$ cat src/rtl/gmii_pkg.sv
// Shared GMII receive constants, defaults and the deframer state encoding.
package gmii_pkg;

   localparam logic [7:0] GMII_PRE = 8'h55;
   localparam logic [7:0] GMII_SFD = 8'hD5;

   localparam int unsigned GMII_MIN_LEN = 14;
   localparam int unsigned GMII_MAX_LEN = 1522;

   // Preamble counter width; the count saturates at its all-ones value.
   localparam int unsigned GMII_PRE_CNT_W = 3;

   typedef enum logic [1:0] {
      ST_IDLE = 2'd0,
      ST_PRE  = 2'd1,
      ST_DATA = 2'd2,
      ST_DROP = 2'd3
   } rx_state_t;

endpackage : gmii_pkg

$ cat src/rtl/gmii_rx_deframer.sv
// GMII receive deframer: strips preamble/SFD, marks SOF/EOF, reports length
// and malformed frames, and pulses on SFD for timestamp capture.
module gmii_rx_deframer
   import gmii_pkg::*;
#(
   parameter int unsigned MIN_PRE = 3,
   parameter int unsigned MIN_LEN = GMII_MIN_LEN,
   parameter int unsigned MAX_LEN = GMII_MAX_LEN,
   parameter int unsigned LEN_W   = 16
) (
   input  logic             gmii_clk,
   input  logic             rst_n,
   input  logic             gmii_ctrl,
   input  logic [7:0]       gmii_data,
   output logic             sfd_pulse,
   output logic             frm_valid,
   output logic [7:0]       frm_data,
   output logic             frm_sof,
   output logic             frm_eof,
   output logic [LEN_W-1:0] frm_len,
   output logic             frm_err
);

   localparam int unsigned PRE_W = GMII_PRE_CNT_W;
   localparam logic [PRE_W-1:0] PRE_SAT = '1;

   rx_state_t        state_q, state_d;
   logic [PRE_W-1:0] pre_cnt_q, pre_cnt_d;
   logic [LEN_W-1:0] len_cnt_q, len_cnt_d;
   logic [7:0]       hold_q, hold_d;
   logic             sfd_pend_q, sfd_pend_d;

   logic             sfd_pulse_d;
   logic             frm_valid_d;
   logic [7:0]       frm_data_d;
   logic             frm_sof_d;
   logic             frm_eof_d;
   logic [LEN_W-1:0] frm_len_d;
   logic             frm_err_d;

   // State, counters, hold buffer and registered outputs.
   always_ff @(posedge gmii_clk or negedge rst_n) begin
      if (!rst_n) begin
         state_q    <= ST_IDLE;
         pre_cnt_q  <= '0;
         len_cnt_q  <= '0;
         hold_q     <= '0;
         sfd_pend_q <= 1'b0;
         sfd_pulse  <= 1'b0;
         frm_valid  <= 1'b0;
         frm_data   <= '0;
         frm_sof    <= 1'b0;
         frm_eof    <= 1'b0;
         frm_len    <= '0;
         frm_err    <= 1'b0;
      end else begin
         state_q    <= state_d;
         pre_cnt_q  <= pre_cnt_d;
         len_cnt_q  <= len_cnt_d;
         hold_q     <= hold_d;
         sfd_pend_q <= sfd_pend_d;
         sfd_pulse  <= sfd_pulse_d;
         frm_valid  <= frm_valid_d;
         frm_data   <= frm_data_d;
         frm_sof    <= frm_sof_d;
         frm_eof    <= frm_eof_d;
         frm_len    <= frm_len_d;
         frm_err    <= frm_err_d;
      end
   end

   // Next-state and next-output decode. The SFD pulse is delayed one extra
   // cycle through sfd_pend so it lands one cycle before the first frame byte.
   // A held byte exists whenever len_cnt_q is non-zero; it is the first
   // byte of the frame when len_cnt_q is one.
   always_comb begin
      state_d     = state_q;
      pre_cnt_d   = pre_cnt_q;
      len_cnt_d   = len_cnt_q;
      hold_d      = hold_q;
      sfd_pend_d  = 1'b0;
      sfd_pulse_d = sfd_pend_q;
      frm_valid_d = 1'b0;
      frm_data_d  = frm_data;
      frm_sof_d   = 1'b0;
      frm_eof_d   = 1'b0;
      frm_len_d   = frm_len;
      frm_err_d   = 1'b0;

      case (state_q)
         ST_IDLE: begin
            if (gmii_ctrl) begin
               if (gmii_data == GMII_PRE) begin
                  state_d   = ST_PRE;
                  pre_cnt_d = PRE_W'(1);
               end else begin
                  state_d = ST_DROP;
               end
            end
         end

         ST_PRE: begin
            if (!gmii_ctrl) begin
               state_d = ST_IDLE;
            end else if (gmii_data == GMII_PRE) begin
               if (pre_cnt_q != PRE_SAT) begin
                  pre_cnt_d = pre_cnt_q + PRE_W'(1);
               end
            end else if ((gmii_data == GMII_SFD) && (32'(pre_cnt_q) >= MIN_PRE)) begin
               state_d    = ST_DATA;
               sfd_pend_d = 1'b1;
               len_cnt_d  = '0;
            end else begin
               state_d   = ST_DROP;
               frm_err_d = 1'b1;
            end
         end

         ST_DATA: begin
            if (gmii_ctrl) begin
               if (len_cnt_q == LEN_W'(MAX_LEN)) begin
                  // Oversize: close the frame on the last accepted byte.
                  frm_valid_d = 1'b1;
                  frm_data_d  = hold_q;
                  frm_sof_d   = (len_cnt_q == LEN_W'(1));
                  frm_eof_d   = 1'b1;
                  frm_err_d   = 1'b1;
                  frm_len_d   = LEN_W'(MAX_LEN);
                  state_d     = ST_DROP;
               end else begin
                  hold_d    = gmii_data;
                  len_cnt_d = len_cnt_q + LEN_W'(1);
                  if (len_cnt_q != '0) begin
                     frm_valid_d = 1'b1;
                     frm_data_d  = hold_q;
                     frm_sof_d   = (len_cnt_q == LEN_W'(1));
                  end
               end
            end else begin
               if (len_cnt_q != '0) begin
                  frm_valid_d = 1'b1;
                  frm_data_d  = hold_q;
                  frm_sof_d   = (len_cnt_q == LEN_W'(1));
                  frm_eof_d   = 1'b1;
                  frm_len_d   = len_cnt_q;
                  frm_err_d   = (len_cnt_q < LEN_W'(MIN_LEN));
               end else begin
                  // SFD followed directly by end of carrier.
                  frm_err_d = 1'b1;
               end
               state_d = ST_IDLE;
            end
         end

         ST_DROP: begin
            if (!gmii_ctrl) begin
               state_d = ST_IDLE;
            end
         end

         default: begin
            state_d = ST_IDLE;
         end
      endcase
   end

endmodule : gmii_rx_deframer

$ cat config.mk
export PLATFORM = asap7
export DESIGN_NAME = gmii_rx_deframer
export DESIGN_NICKNAME = d
export VERILOG_FILES = /design/src/rtl/gmii_pkg.sv /design/src/rtl/gmii_rx_deframer.sv
export SDC_FILE = /design/constraint.sdc
export NUM_CORES = 1
export LEC_CHECK = 0
export BUFFER_PORTS_ARGS = -buffer_cell BUFx4_ASAP7_75t_R
export CELL_PAD_IN_SITES_DETAIL_PLACEMENT = 1
export CELL_PAD_IN_SITES_GLOBAL_PLACEMENT = 2
export CORE_ASPECT_RATIO = 2
export CORE_MARGIN = 1.5
export CORE_UTILIZATION = 43
export CORNER = WC
export DETAILED_ROUTE_END_ITERATION = 16
export GPL_ROUTABILITY_DRIVEN = 0
export PLACE_DENSITY = 0.92
export SETUP_SLACK_MARGIN = 30.0
export SLEW_MARGIN = 25
export SYNTH_ARGS = -nofsm -noshare
export SYNTH_HDL_FRONTEND = slang
export SYNTH_SLANG_ARGS = --single-unit
$ cat constraint.sdc
# times in ps, capacitances in fF
create_clock -name gmii_clk -period 1185 [get_ports gmii_clk]
set_input_delay 118.5 -clock gmii_clk [delete_from_list [all_inputs] [get_ports gmii_clk]]
set_output_delay 118.5 -clock gmii_clk [all_outputs]
set_load 2 [all_outputs]
Word-level counts from Yosys, hierarchy flattened
Cells that the tools add are included.
{ "classes": {"add_sub_neg": 2, "n_lt_le_gt_ge": 2, "eq_ne": 21, "mux": 48, "bitwise": 1, "n_reduce_logical": 11} }
{ "op_table": {"columns": ["cell", "n"], "rows": [
  ["$mux 16", 8],
  ["$pmux 16 s2", 1],
  ["$mux 8", 3],
  ["$mux 1", 21],
  ["$ne 2x2->1 const B", 10],
  ["$add 16x1->16 const B", 1],
  ["$eq 16x1->1 const B", 1],
  ["$eq 16x11->1 const B", 1],
  ["$lt 16x4->1 const B", 1],
  ["$reduce_bool 16->1", 1],
  ["$mux 3", 5],
  ["$mux 2", 7],
  ["$reduce_and 6->1", 2],
  ["$ne 3x3->1 const B", 3],
  ["$eq 8x7->1 const B", 1],
  ["$eq 8x8->1 const B", 1],
  ["$pmux 2 s4", 1],
  ["$pmux 3 s2", 1],
  ["$reduce_and 3->1", 2],
  ["$reduce_bool 2->1", 3],
  ["$eq 2x2->1 const B", 2],
  ["$reduce_and 4->1", 1],
  ["$add 3x1->3 const B", 1],
  ["$ge 3x2->1 const B", 1],
  ["6 further kinds", 6]
]} }
{ "totals": {"reg_bits": 59, "inputBits": 11, "out_inout_bits": 29, "wordCells": 97} }

Logic depth before layout (Yosys ltp)
Gate-level depths: netlist (run 1).
{ "depth": {"ltp_word": 6, "depth_mapped": 8, "mapped_depth_nobuf": 6} }

Least setup slack after synthesis (run 1)
No wires, ideal clock.
{ "synth_path": {"path_type": "flip-flop to flip-flop", "from": "reg len_cnt_q[3]", "to": "reg len_cnt_q[10]", "setup_ps": 34.7, "t_arrival_ps": 407.3, "required_ps": 1150.3, "slack_ps": 743.0, "stages_incl_launch_ff": 7, "n_path_buf": 1, "synth_period_minus_slack_ps": 442.0, "cell_sequence": "DFFASRHQNx1 OR5x1 BUFx6f OR3x1 INVx2 AND5x1 AO211x2"} }
{ "synth_between": {"elab_chain_len": 4, "elab_cells_between_ends": 7, "classes_between": "add/sub (1); eq/ne (2); mux (3); reduce/logical (1)"} }
{ "synth_lines": {"columns": ["item", "line", "rtl"], "rows": [
  ["from (decl)", "gmii_rx_deframer.sv:29", "logic [LEN_W-1:0] len_cnt_q, len_cnt_d;"],
  ["from (signal assigned)", "gmii_rx_deframer.sv:59", "len_cnt_q <= len_cnt_d;"],
  ["$add 16x1->16", "gmii_rx_deframer.sv:132", "len_cnt_d = len_cnt_q + LEN_W'(1);"],
  ["$mux 16", "gmii_rx_deframer.sv:121", "if (len_cnt_q == LEN_W'(MAX_LEN)) begin"],
  ["$mux 16", "gmii_rx_deframer.sv:120", "if (gmii_ctrl) begin"],
  ["$pmux 16 s2", "gmii_rx_deframer.sv:90", "case (state_q)"]
]} }
Several ways; a longest one is shown, not always the timed one. The select of a mux whose other input is x is not followed.
A chain may end at the register's enable or synchronous reset.

Worst setup path in the final report (run 1)
{ "layout_path": {"from": "reg state_q[0]", "to": "reg len_cnt_q[3]"} }
{ "layout_between": {"elab_chain_len": 3, "elab_cells_between_ends": 10, "classes_between": "eq/ne (7); mux (1); reduce/logical (2)"} }
{ "layout_lines": {"columns": ["item", "line", "rtl"], "rows": [
  ["from (decl)", "gmii_rx_deframer.sv:27", "rx_state_t state_q, state_d;"],
  ["from (signal assigned)", "gmii_rx_deframer.sv:57", "state_q <= state_d;"],
  ["$eq 2x2->1 / $eq 2x1->1 (equally long branches)", "gmii_rx_deframer.sv:90", null],
  ["$ne 2x2->1 (no source line) / $reduce_bool 2->1 (equally long branches)", null, null],
  ["$reduce_and 6->1 (no source line)", null, null]
]} }
Several ways; a longest one is shown, not always the timed one.

==> results of run 1 <==
## power groups by stage
stage | Combinational [mW] | Clock (mW) | Sequential [mW]
floorplan | 0.0287 | 0 | 0.0552
global placement | 0.0389 | 0 | 0.0571
detailed placement | 0.0393 | 0 | 0.0574
CTS | 0.0395 | 0.0359 | 0.0565
global route | 0.0416 | 0.0374 | 0.0571
finish | 0.0396 | 0.0354 | 0.0564
## per-layer routing
| metal | GRT usage | share of wire |
|---|---|---|
| M7 | 0 | 0 |
| M6 | 0 | 0 |
| M5 | 0.0237 | 0.025 |
| M4 | 0.0166 | 0.058 |
| M3 | 0.160 | 0.59 |
| M2 | 0.125 | 0.33 |
## layout make-up
| type | count | area (um2) |
|---|---|---|
| repair buffers | 41 | 4.62 |
| inverters | 64 | 2.84 |
| fillers | 749 | 50.8 |
| flip-flops and latches | 59 | 22.4 |
| tie cells | 59 | 2.58 |
| clock buffers | 13 | 1.47 |
| well taps | 108 | 3.15 |
| multi-input cells | 173 | 19.0 |
| clock inverters | 3 | 0.233 |
## cell families (layout without fill, tap and decap cells)
| logic type | Yosys count | in the layout |
|---|---|---|
| simple gates | 99 | 99 |
| buf+inv | 91 | 121 |
| compound gates | 74 | 74 |
| flops | 59 | 59 |
| other cells | 1 | 59 |
## final timing paths
path,from,endpoint,cells past startpoint
worst max-delay path,state_q[0]$_DFFE_PN0P_,len_cnt_q[3]$_DFFE_PN0P_,4
min in group gmii_clk,sfd_pend_q$_DFF_PN0_,sfd_pulse$_DFF_PN0_,1
worst max register to register,state_q[0]$_DFFE_PN0P_,len_cnt_q[3]$_DFFE_PN0P_,4
worst min register to register,sfd_pend_q$_DFF_PN0_,sfd_pulse$_DFF_PN0_,1
worst min-delay path,rst_n,pre_cnt_q[2]$_DFFE_PN0P_,1
max in group asynchronous,rst_n,frm_len[6]$_DFFE_PN0P_,3
## cells in the final DEF (no fill, tap or decap), types with 3 or more instances in the layout
| cell type | n |
|---|---|
| AND2x2 | 6 |
| AND3x1 | 21 |
| AND4x1 | 14 |
| AND5x1 | 4 |
| AO211x2 | 6 |
| AO21x1 | 6 |
| AO32x1 | 10 |
| AOI21x1 | 8 |
| AOI22x1 | 7 |
| BUFx4 | 48 |
| DFFASRHQNx1 | 59 |
| INVx1 | 61 |
| INVx2 | 3 |
| NAND2x1 | 14 |
| NOR2x1 | 10 |
| OA211x2 | 8 |
| OA21x2 | 11 |
| OA22x2 | 4 |
| OAI21x1 | 6 |
| OR2x2 | 5 |
| OR3x1 | 13 |
| OR4x1 | 6 |
| TIEHIx1 | 59 |
## stage by stage
step	power [mW]	util	area [um2]
6_report	0.131	0.526	56.3
5_1_grt	0.136	0.526	56.3
4_1_cts	0.132	0.520	55.7
3_5_place_dp	0.0968	0.504	54.0
3_3_place_gp	0.0961	0.504	54.0
2_1_floorplan	0.0839	-	49.3
## registers in the layout (all words and copies together) (netlist names)
signal	count
pre_cnt_q	3
frm_valid	1
frm_eof	1
frm_len	16
sfd_pend_q	1
frm_sof	1
hold_q	8
frm_err	1
state_q	2
frm_data	8
sfd_pulse	1
len_cnt_q	16
## worst max-delay path, stage by stage, from the launching register on
cell	delay, ps
DFFASRHQNx1	138
AND2x2	123
OA31x2	98
OAI21x1	95
AO221x1	73
==> flow_summary_export.csv, run 1 <==
group,metric,value,unit
floorplanning,rows,54,
yosys,post-synth-top-count-cell,"INVx1",
cts,cts_resized,0,
yosys,avgSynthCellArea,0.144,um2
detailed_routing,drc,0,
sta,hold_slack,26.2,ps
detailed_routing,wl_per_cell,1.97,um
sta,setup_tns,0,ps
sta,rsz0062_at_grt,"no",
sta,hold_viol_final,0,
sta,slew_headroom,0.278,
setup_path,path_class,"reg -> reg",
power,p_seq_frac,0.429,
detailed_routing,wl_m2,336,um
yosys,yosysTopAreaCellShare,0.478,
yosys,yosysSeqAreaShare,0.478,
sta,clock_skew,6.59,ps
run_status,status,"complete, no violations",
flow_run,max_cap_viol_count,0,
yosys,ys_ff_latch,59,
setup_path,cp_max_fo,43,
placed_design,post-place-ws,629,ps
yosys,synthAdderAreaFrac,0,
sta,final.setup.worst_slack,622,ps
placed_design,dp_cells,502,
floorplanning,start_util,0.437,
detailed_routing,viasPerCell,6.29,
global_route,grt_max_degree,60,
cells_and_area,drive_above_1_share,0.257,
power,internal_power,0.0869,mW
power,total_leakage_power,538,nW
power,power_density,2330,mW/mm2
yosys,ys_types,36,
cts,clk_pin_slew,33,ps
power,combPwrFrac,0.302,
global_route,grt_pass1_vias,3153,
cts,clkLatencyLatePin,91,ps
yosys,ys.warnings.count,1,
cts,cts_tree,"built",
yosys,synth.cell_area,46.7,um2
placed_design,port_buffers,39,
yosys,synthSimpleGateAreaFrac,0.200,
cells_and_area,final_cells,520,
yosys,synth_comb_area_leader,"compound AO/OA/AOI/OAI gates",
yosys,synth_area_leader_cell,"DFFASRHQNx1",
sta,finalSetupViolations,0,
setup_path,required,1245,ps
detailed_routing,dr_wl_m4,59,um
yosys,synthTopCellsByArea,"DFFASRHQNx1, INVx1, AND3x1, AND4x1, AO211x2",
cts,htreeDepth,3,
setup_path,start_kind,"flip-flop",
detailed_routing,vias,3269,
yosys,synthCells,324,
yosys,synth_xor_area_frac,0,
global_route,grt_pass1_wl,1.61,mm
min_path,hp-class,"in -> async",
detailed_routing,final_antenna_net_count,0,
yosys,synthArstFlopShare,1.00,
floorplanning,core,107,um2
yosys,synth_common_cells,"INVx1, DFFASRHQNx1, AND3x1, BUFx2",
sta,max_freq,1780,MHz
cts,clock-sinks,59,
detailed_routing,drt_iter0_drc,62,
power,vdd_drop_max,0.000577,V
yosys,synth_compound_area_frac,0.207,
power,power.switching,0.0440,mW
floorplanning,dieWidth,10.4,um
cts,cts_buffers,9,
cts,clockBufferDepth,2,
power,power_frac_clock,0.269,
global_route,grt_overflow,0,
sta,period_minus_slack,563,ps
floorplanning,io_pins,40,
yosys,ys.flop_type,"DFFASRHQNx1",
detailed_routing,totalWireLength,1.02,mm
power,switching_share,0.335,
detailed_routing,dr_wl_m3,600,um
cts,clockRootBuffer,"BUFx4",
sta,finalMaxSlewViolations,0,
sta,period_share,0.475,
global_route,grt_use_total,0.0679,
cts,postCtsSetupBuffers,0,
cells_and_area,syn2layout_area_growth,20.5,%
cells_and_area,fin_nets,418,
setup_path,critPathArrivalTime,623,ps
detailed_routing,first_pass_iters,3,
placed_design,dp_hpwl,747,um
cells_and_area,n_antenna_cell,0,
cts,cts.hold.buffers_added,0,
floorplanning,dieArea,184,um2
setup_path,rrSetupSlack,622,ps
floorplanning,die_y,17.7,um
sta,worst_pin_slew,231,ps
setup_path,crit_path_end_kind,"flip-flop",
Note: power is estimated with default switching activity, not from simulation.
==> run 2: changes to the inputs <==
--- a/config.mk
+++ b/config.mk
@@ -10,11 +10,11 @@
 export CELL_PAD_IN_SITES_GLOBAL_PLACEMENT = 2
 export CORE_ASPECT_RATIO = 2
 export CORE_MARGIN = 1.5
-export CORE_UTILIZATION = 43
+export CORE_UTILIZATION = 40
 export CORNER = WC
 export DETAILED_ROUTE_END_ITERATION = 16
 export GPL_ROUTABILITY_DRIVEN = 0
-export PLACE_DENSITY = 0.92
+export PLACE_DENSITY = 0.87
 export SETUP_SLACK_MARGIN = 30.0
 export SLEW_MARGIN = 25
 export SYNTH_ARGS = -nofsm -noshare
==> constraint.sdc (replaced) <==
# times in ps, capacitances in fF
create_clock -name gmii_clk -period 580 [get_ports gmii_clk]
set_input_delay 58 -clock gmii_clk [delete_from_list [all_inputs] [get_ports gmii_clk]]
set_output_delay 58 -clock gmii_clk [all_outputs]
set_load 2 [all_outputs]
==> run 2 against run 1 <==
Via count up 0.95%; sequential power up 100%; critical path type unchanged; clock skew down 0.32 ps; critical path depth up 1; final area up 1.8%; total power up 110%; setup slack worse by 540 ps; sequential share of layout area down 0.71 points; highest routed layer unchanged; count of clock-buffer cells in the layout unchanged.
==> flow_summary_export.csv, run 2 (synthesis results as in run 1) <==
group,metric,value,unit
power,power_density,4740,mW/mm2
sta,clock_skew,6.28,ps
setup_path,critical_path.top_delay_family,"compound AO/OA/AOI/OAI gates",
cts,postCtsSetupBuffers,0,
flow_run,max_cap_viol_count,0,
floorplanning,dieWidth,10.6,um
detailed_routing,drt_iter0_drc,60,
floorplanning,dieArea,195,um2
cells_and_area,n_antenna_cell,0,
cells_and_area,layout_commonest_cell,"INVx1",
power,vdd_drop_max,0.00151,V
power,total_leakage_power,554,nW
global_route,grt_max_degree,60,
sta,finalMaxSlewViolations,0,
global_route,grt_pass1_wl,1.67,mm
detailed_routing,wl_per_cell,1.98,um
sta,period_minus_slack,500,ps
cts,clockRootBuffer,"BUFx4",
cts,cts_resized,0,
setup_path,r2r-end,"len_cnt_q[3]$_DFFE_PN0P_",
setup_path,critical-path-slowest-cell,"DFFASRHQNx1",
detailed_routing,drc,0,
sta,setup_tns,0,ps
detailed_routing,viasPerCell,6.17,
min_path,hp-class,"in -> async",
setup_path,critPathBufInv,1,
sta,max_freq,2000,MHz
placed_design,dp_hpwl,794,um
detailed_routing,vias,3300,
sta,period_share,0.863,
setup_path,rrSetupSlack,80,ps
setup_path,required,639,ps
floorplanning,io_pins,40,
floorplanning,start_util,0.406,
sta,worst_pin_slew,185,ps
setup_path,critPathMaxStageDelay,119,ps
detailed_routing,first_pass_iters,3,
detailed_routing,final_antenna_net_count,0,
setup_path,crit_chain,"INVx1 > OR4x1 > OA31x2 > OAI21x1 > AO221x1",
cts,clock-sinks,59,
cells_and_area,fin_nets,429,
setup_path,reg2reg_depth,5,
cells_and_area,final_cell_mix,"INVx1, DFFASRHQNx1, TIEHIx1",
sta,finalSetupViolations,0,
cts,cts_tree,"built",
placed_design,port_buffers,39,
setup_path,crit_path_end_kind,"flip-flop",
sta,rsz0062_at_grt,"no",
detailed_routing,totalWireLength,1.06,mm
setup_path,start_kind,"flip-flop",
cts,cts.hold.buffers_added,0,
cts,cts_buffers,9,
cts,clk_pin_slew,33,ps
run_status,status,"complete, no violations",
sta,slew_headroom,0.423,
cells_and_area,drive_above_1_share,0.277,
setup_path,path_class,"reg -> reg",
cts,clockBufferDepth,2,
cts,htreeDepth,3,
setup_path,rr_startpoint,"len_cnt_q[0]$_DFFE_PN0P_",
floorplanning,core,115,um2
global_route,grt_pass1_vias,3200,
setup_path,crit_start,"len_cnt_q[0]$_DFFE_PN0P_",
setup_path,cp_max_fo,14,
floorplanning,rows,56,
setup_path,critPathArrivalTime,559,ps
global_route,grt_overflow,0,
floorplanning,die_y,18.3,um
global_route,grt_use_total,0.0682,
cts,clkLatencyLatePin,91,ps
sta,hold_slack,17.6,ps
cells_and_area,syn2layout_area_growth,22.6,%
cells_and_area,reg_top3,"frm_len: 16 flops, len_cnt_q: 16 flops",
sta,hold_viol_final,0,
==> run 2: cell count changes in the layout (fill, tap and decap cells not counted), sizes merged <==
cell | previous run | this run
BUF | 54 | 65
==> run 2: report_power, final <==
part | switching (mW) | internal, mW | total (mW) | leakage [nW]
Combinational | 0.0409 | 0.0416 | 0.0829 | 389
Sequential | 0.0142 | 0.0995 | 0.114 | 135
Clock | 0.0353 | 0.0395 | 0.0748 | 30.2
Total | 0.0904 | 0.181 | 0.272 | 554
==> run 2: worst register-to-register path: cells and delay by family (launching register included) <==
kind / cells / stage delay [ps]
compound gates: 3 / 225
buf+inv: 1 / 54
flops: 1 / 119
simple gates: 1 / 72
==> run 2: through the flow <==
step | utilization | worst slack (ps) | cell area, um2 | total power, mW | cells
finish | 0.498 | 79.6 | 57.3 | 0.272 | 535
global route | 0.498 | 71.9 | 57.3 | 0.281 | 535
CTS | 0.491 | 85.3 | 56.5 | 0.273 | 531
detailed placement | 0.476 | 91.8 | 54.8 | 0.198 | 515
global placement | 0.476 | 99.0 | 54.8 | 0.197 | 515
floorplan | - | 138 | 49.3 | 0.171 | 382
==> run 2: worst max path at each step <==
stage                                      endpoint  cells past startpoint
final                      len_cnt_q[3]$_DFFE_PN0P_                      5
after global routing       len_cnt_q[3]$_DFFE_PN0P_                      5
after CTS                  len_cnt_q[3]$_DFFE_PN0P_                      5
after detailed placement   len_cnt_q[3]$_DFFE_PN0P_                      5
after global placement    len_cnt_q[12]$_DFFE_PN0P_                      6
after floorplan           len_cnt_q[10]$_DFFE_PN0P_                      6
==> run 2: cell type report <==
cell class | instances | area (um2)
clock buffer | 13 | 1.55
clock inverter | 3 | 0.233
fill | 784 | 57.8
inverter | 64 | 2.84
multi-input combinational | 173 | 19.0
sequential | 59 | 22.4
tap | 112 | 3.27
tie | 59 | 2.58
timing repair buffer | 52 | 5.45
==> run 2: routing by layer <==
| metal | vias up | global-route usage | routed length, um |
|---|---|---|---|
| M1 | 1234 | - | - |
| M2 | 1898 | 0.123 | 348 |
| M3 | 144 | 0.161 | 618 |
| M4 | 24 | 0.0202 | 65 |
| M5 | 0 | 0.0224 | 27 |
| M6 | 0 | 0 | 0 |
| M7 | - | 0 | 0 |
==> run 3: changes to the inputs <==
--- a/config.mk
+++ b/config.mk
@@ -14,7 +14,7 @@
 export CORNER = WC
 export DETAILED_ROUTE_END_ITERATION = 16
 export GPL_ROUTABILITY_DRIVEN = 0
-export PLACE_DENSITY = 0.87
+export PLACE_DENSITY_LB_ADDON = 0.15
 export SETUP_SLACK_MARGIN = 30.0
 export SLEW_MARGIN = 25
 export SYNTH_ARGS = -nofsm -noshare
==> run 3 against run 2 <==
Die area did not move; flip-flop and latch count did not move; core utilization fell by 0.25 points; worst hold slack got worse by 7.3 ps.
==> flow_summary_export.csv, run 3 (synthesis results as in run 1) <==
group,metric,value,unit
cts,clkLatencyLatePin,90,ps
setup_path,reg2reg_depth,5,
cts,clk_pin_slew,34,ps
power,total_leakage_power,549,nW
cells_and_area,fill_cells,807,
detailed_routing,drt_iter0_drc,40,
placed_design,placed_area,54.5,um2
global_route,grt_use_total,0.0680,
placed_design,post-place-ws,89.5,ps
cells_and_area,n_antenna_cell,0,
detailed_routing,viasPerCell,6.05,
sta,clock_skew,6.89,ps
floorplanning,die_y,18.3,um
sta,finalMaxSlewViolations,0,
detailed_routing,drc,0,
global_route,grt_pass1_vias,3225,
cells_and_area,design_area,57.0,um2
floorplanning,rows,56,
setup_path,start_kind,"flip-flop",
setup_path,path_class,"reg -> reg",
global_route,grt_overflow,0,
cts,clockRootBuffer,"BUFx4",
detailed_routing,totalWireLength,1.06,mm
floorplanning,start_util,0.406,
placed_design,dp_hpwl,777,um
run_status,status,"complete, no violations",
detailed_routing,first_pass_iters,2,
min_path,hp-class,"in -> async",
floorplanning,core,115,um2
detailed_routing,vias,3213,
global_route,grt_pass1_wl,1.66,mm
sta,worst_pin_slew,190,ps
placed_design,port_buffers,39,
setup_path,critPathArrivalTime,556,ps
cells_and_area,multi_input_area,19.0,um2
detailed_routing,final_antenna_net_count,0,
cts,clockBufferDepth,2,
detailed_routing,wl_per_cell,2.00,um
cells_and_area,utilization,0.495,
cells_and_area,final_cell_mix,"INVx1, DFFASRHQNx1, TIEHIx1",
cts,postCtsSetupBuffers,0,
power,power_density,4830,mW/mm2
sta,setup_tns,0,ps
flow_run,max_cap_viol_count,0,
cells_and_area,seq_area,22.4,um2
sta,finalSetupViolations,0,
cells_and_area,reg_top3,"frm_len: 16 flops, len_cnt_q: 16 flops",
cells_and_area,fin_nets,425,
cts,cts_buffers,9,
cts,cts.hold.buffers_added,0,
floorplanning,dieWidth,10.6,um
floorplanning,io_pins,40,
cells_and_area,layout_commonest_cell,"INVx1",
setup_path,cp_max_fo,14,
sta,final.setup.worst_slack,82.9,ps
sta,hold_viol_final,0,
sta,max_freq,2010,MHz
cells_and_area,syn2layout_area_growth,22.0,%
sta,slew_headroom,0.408,
cts,htreeDepth,3,
global_route,grt_max_degree,60,
power,vdd_drop_max,0.00114,V
cts,cts_resized,0,
cells_and_area,drive_above_1_share,0.270,
cts,clock-sinks,59,
sta,period_minus_slack,497,ps
setup_path,crit_path_end_kind,"flip-flop",
floorplanning,dieArea,195,um2
cts,cts_tree,"built",
setup_path,required,639,ps
sta,period_share,0.857,
sta,rsz0062_at_grt,"no",
[run 3: changes by cell type in the layout (fill, tap and decap cells not counted), sizes merged]
cell,change
INV,-1
BUF,-3
[run 3: routing by layer]
metal,wire length (um),part of all wire,vias to the layer above,global-route usage
M1,-,-,1226,-
M2,372,0.35,1859,0.128
M3,621,0.58,97,0.163
M4,41,0.039,31,0.0139
M5,27,0.025,0,0.0198
M6,0,0,0,0
M7,0,0,-,0
[run 3: where the power goes]
| group | internal, mW | switching (mW) | total [mW] |
|---|---|---|---|
| Combinational | 0.0414 | 0.0417 | 0.0835 |
| Clock | 0.0427 | 0.0359 | 0.0787 |
| Sequential | 0.0995 | 0.0137 | 0.113 |
| Total | 0.184 | 0.0914 | 0.276 |
[run 3: path summary, 6_finish.rpt]
| path | start | to | slack [ps] |
|---|---|---|---|
| setup / recovery | len_cnt_q[0]$_DFFE_PN0P_ | len_cnt_q[15]$_DFFE_PN0P_ | 83 |
| hold / removal | rst_n | frm_data[5]$_DFFE_PN0P_ | 10 |
| setup reg to reg | len_cnt_q[0]$_DFFE_PN0P_ | len_cnt_q[15]$_DFFE_PN0P_ | 83 |
| hold reg to reg | sfd_pend_q$_DFF_PN0_ | sfd_pulse$_DFF_PN0_ | 68 |
| max in group asynchronous | rst_n | len_cnt_q[1]$_DFFE_PN0P_ | 494 |
| min in group gmii_clk | gmii_ctrl | state_q[0]$_DFFE_PN0P_ | 19 |
[run 3: critical path: stages (launching register included)]
cell	delay [ps]
DFFASRHQNx1	119
INVx1	53
OR4x1	73
OA31x2	50
OAI21x1	96
AO221x1	74
[run 3: cell type report]
cell class / instances / area share
tap: 112 / 0.0573
tie: 59 / 0.0452
multi-input combinational: 173 / 0.334
timing repair buffer: 48 / 0.0892
sequential: 59 / 0.392
clock inverter: 2 / 0.00307
clock buffer: 14 / 0.0294
inverter: 64 / 0.0498
[run 3: through the flow]
stage / std cells / hold WS [ps] / power [mW]
after floorplan: 382 / 29.8 / 0.171
after global placement: 511 / 67.3 / 0.197
after detailed placement: 511 / 69.0 / 0.198
after CTS: 527 / 10.2 / 0.276
after global routing: 531 / 6.83 / 0.285
final: 531 / 10.3 / 0.276
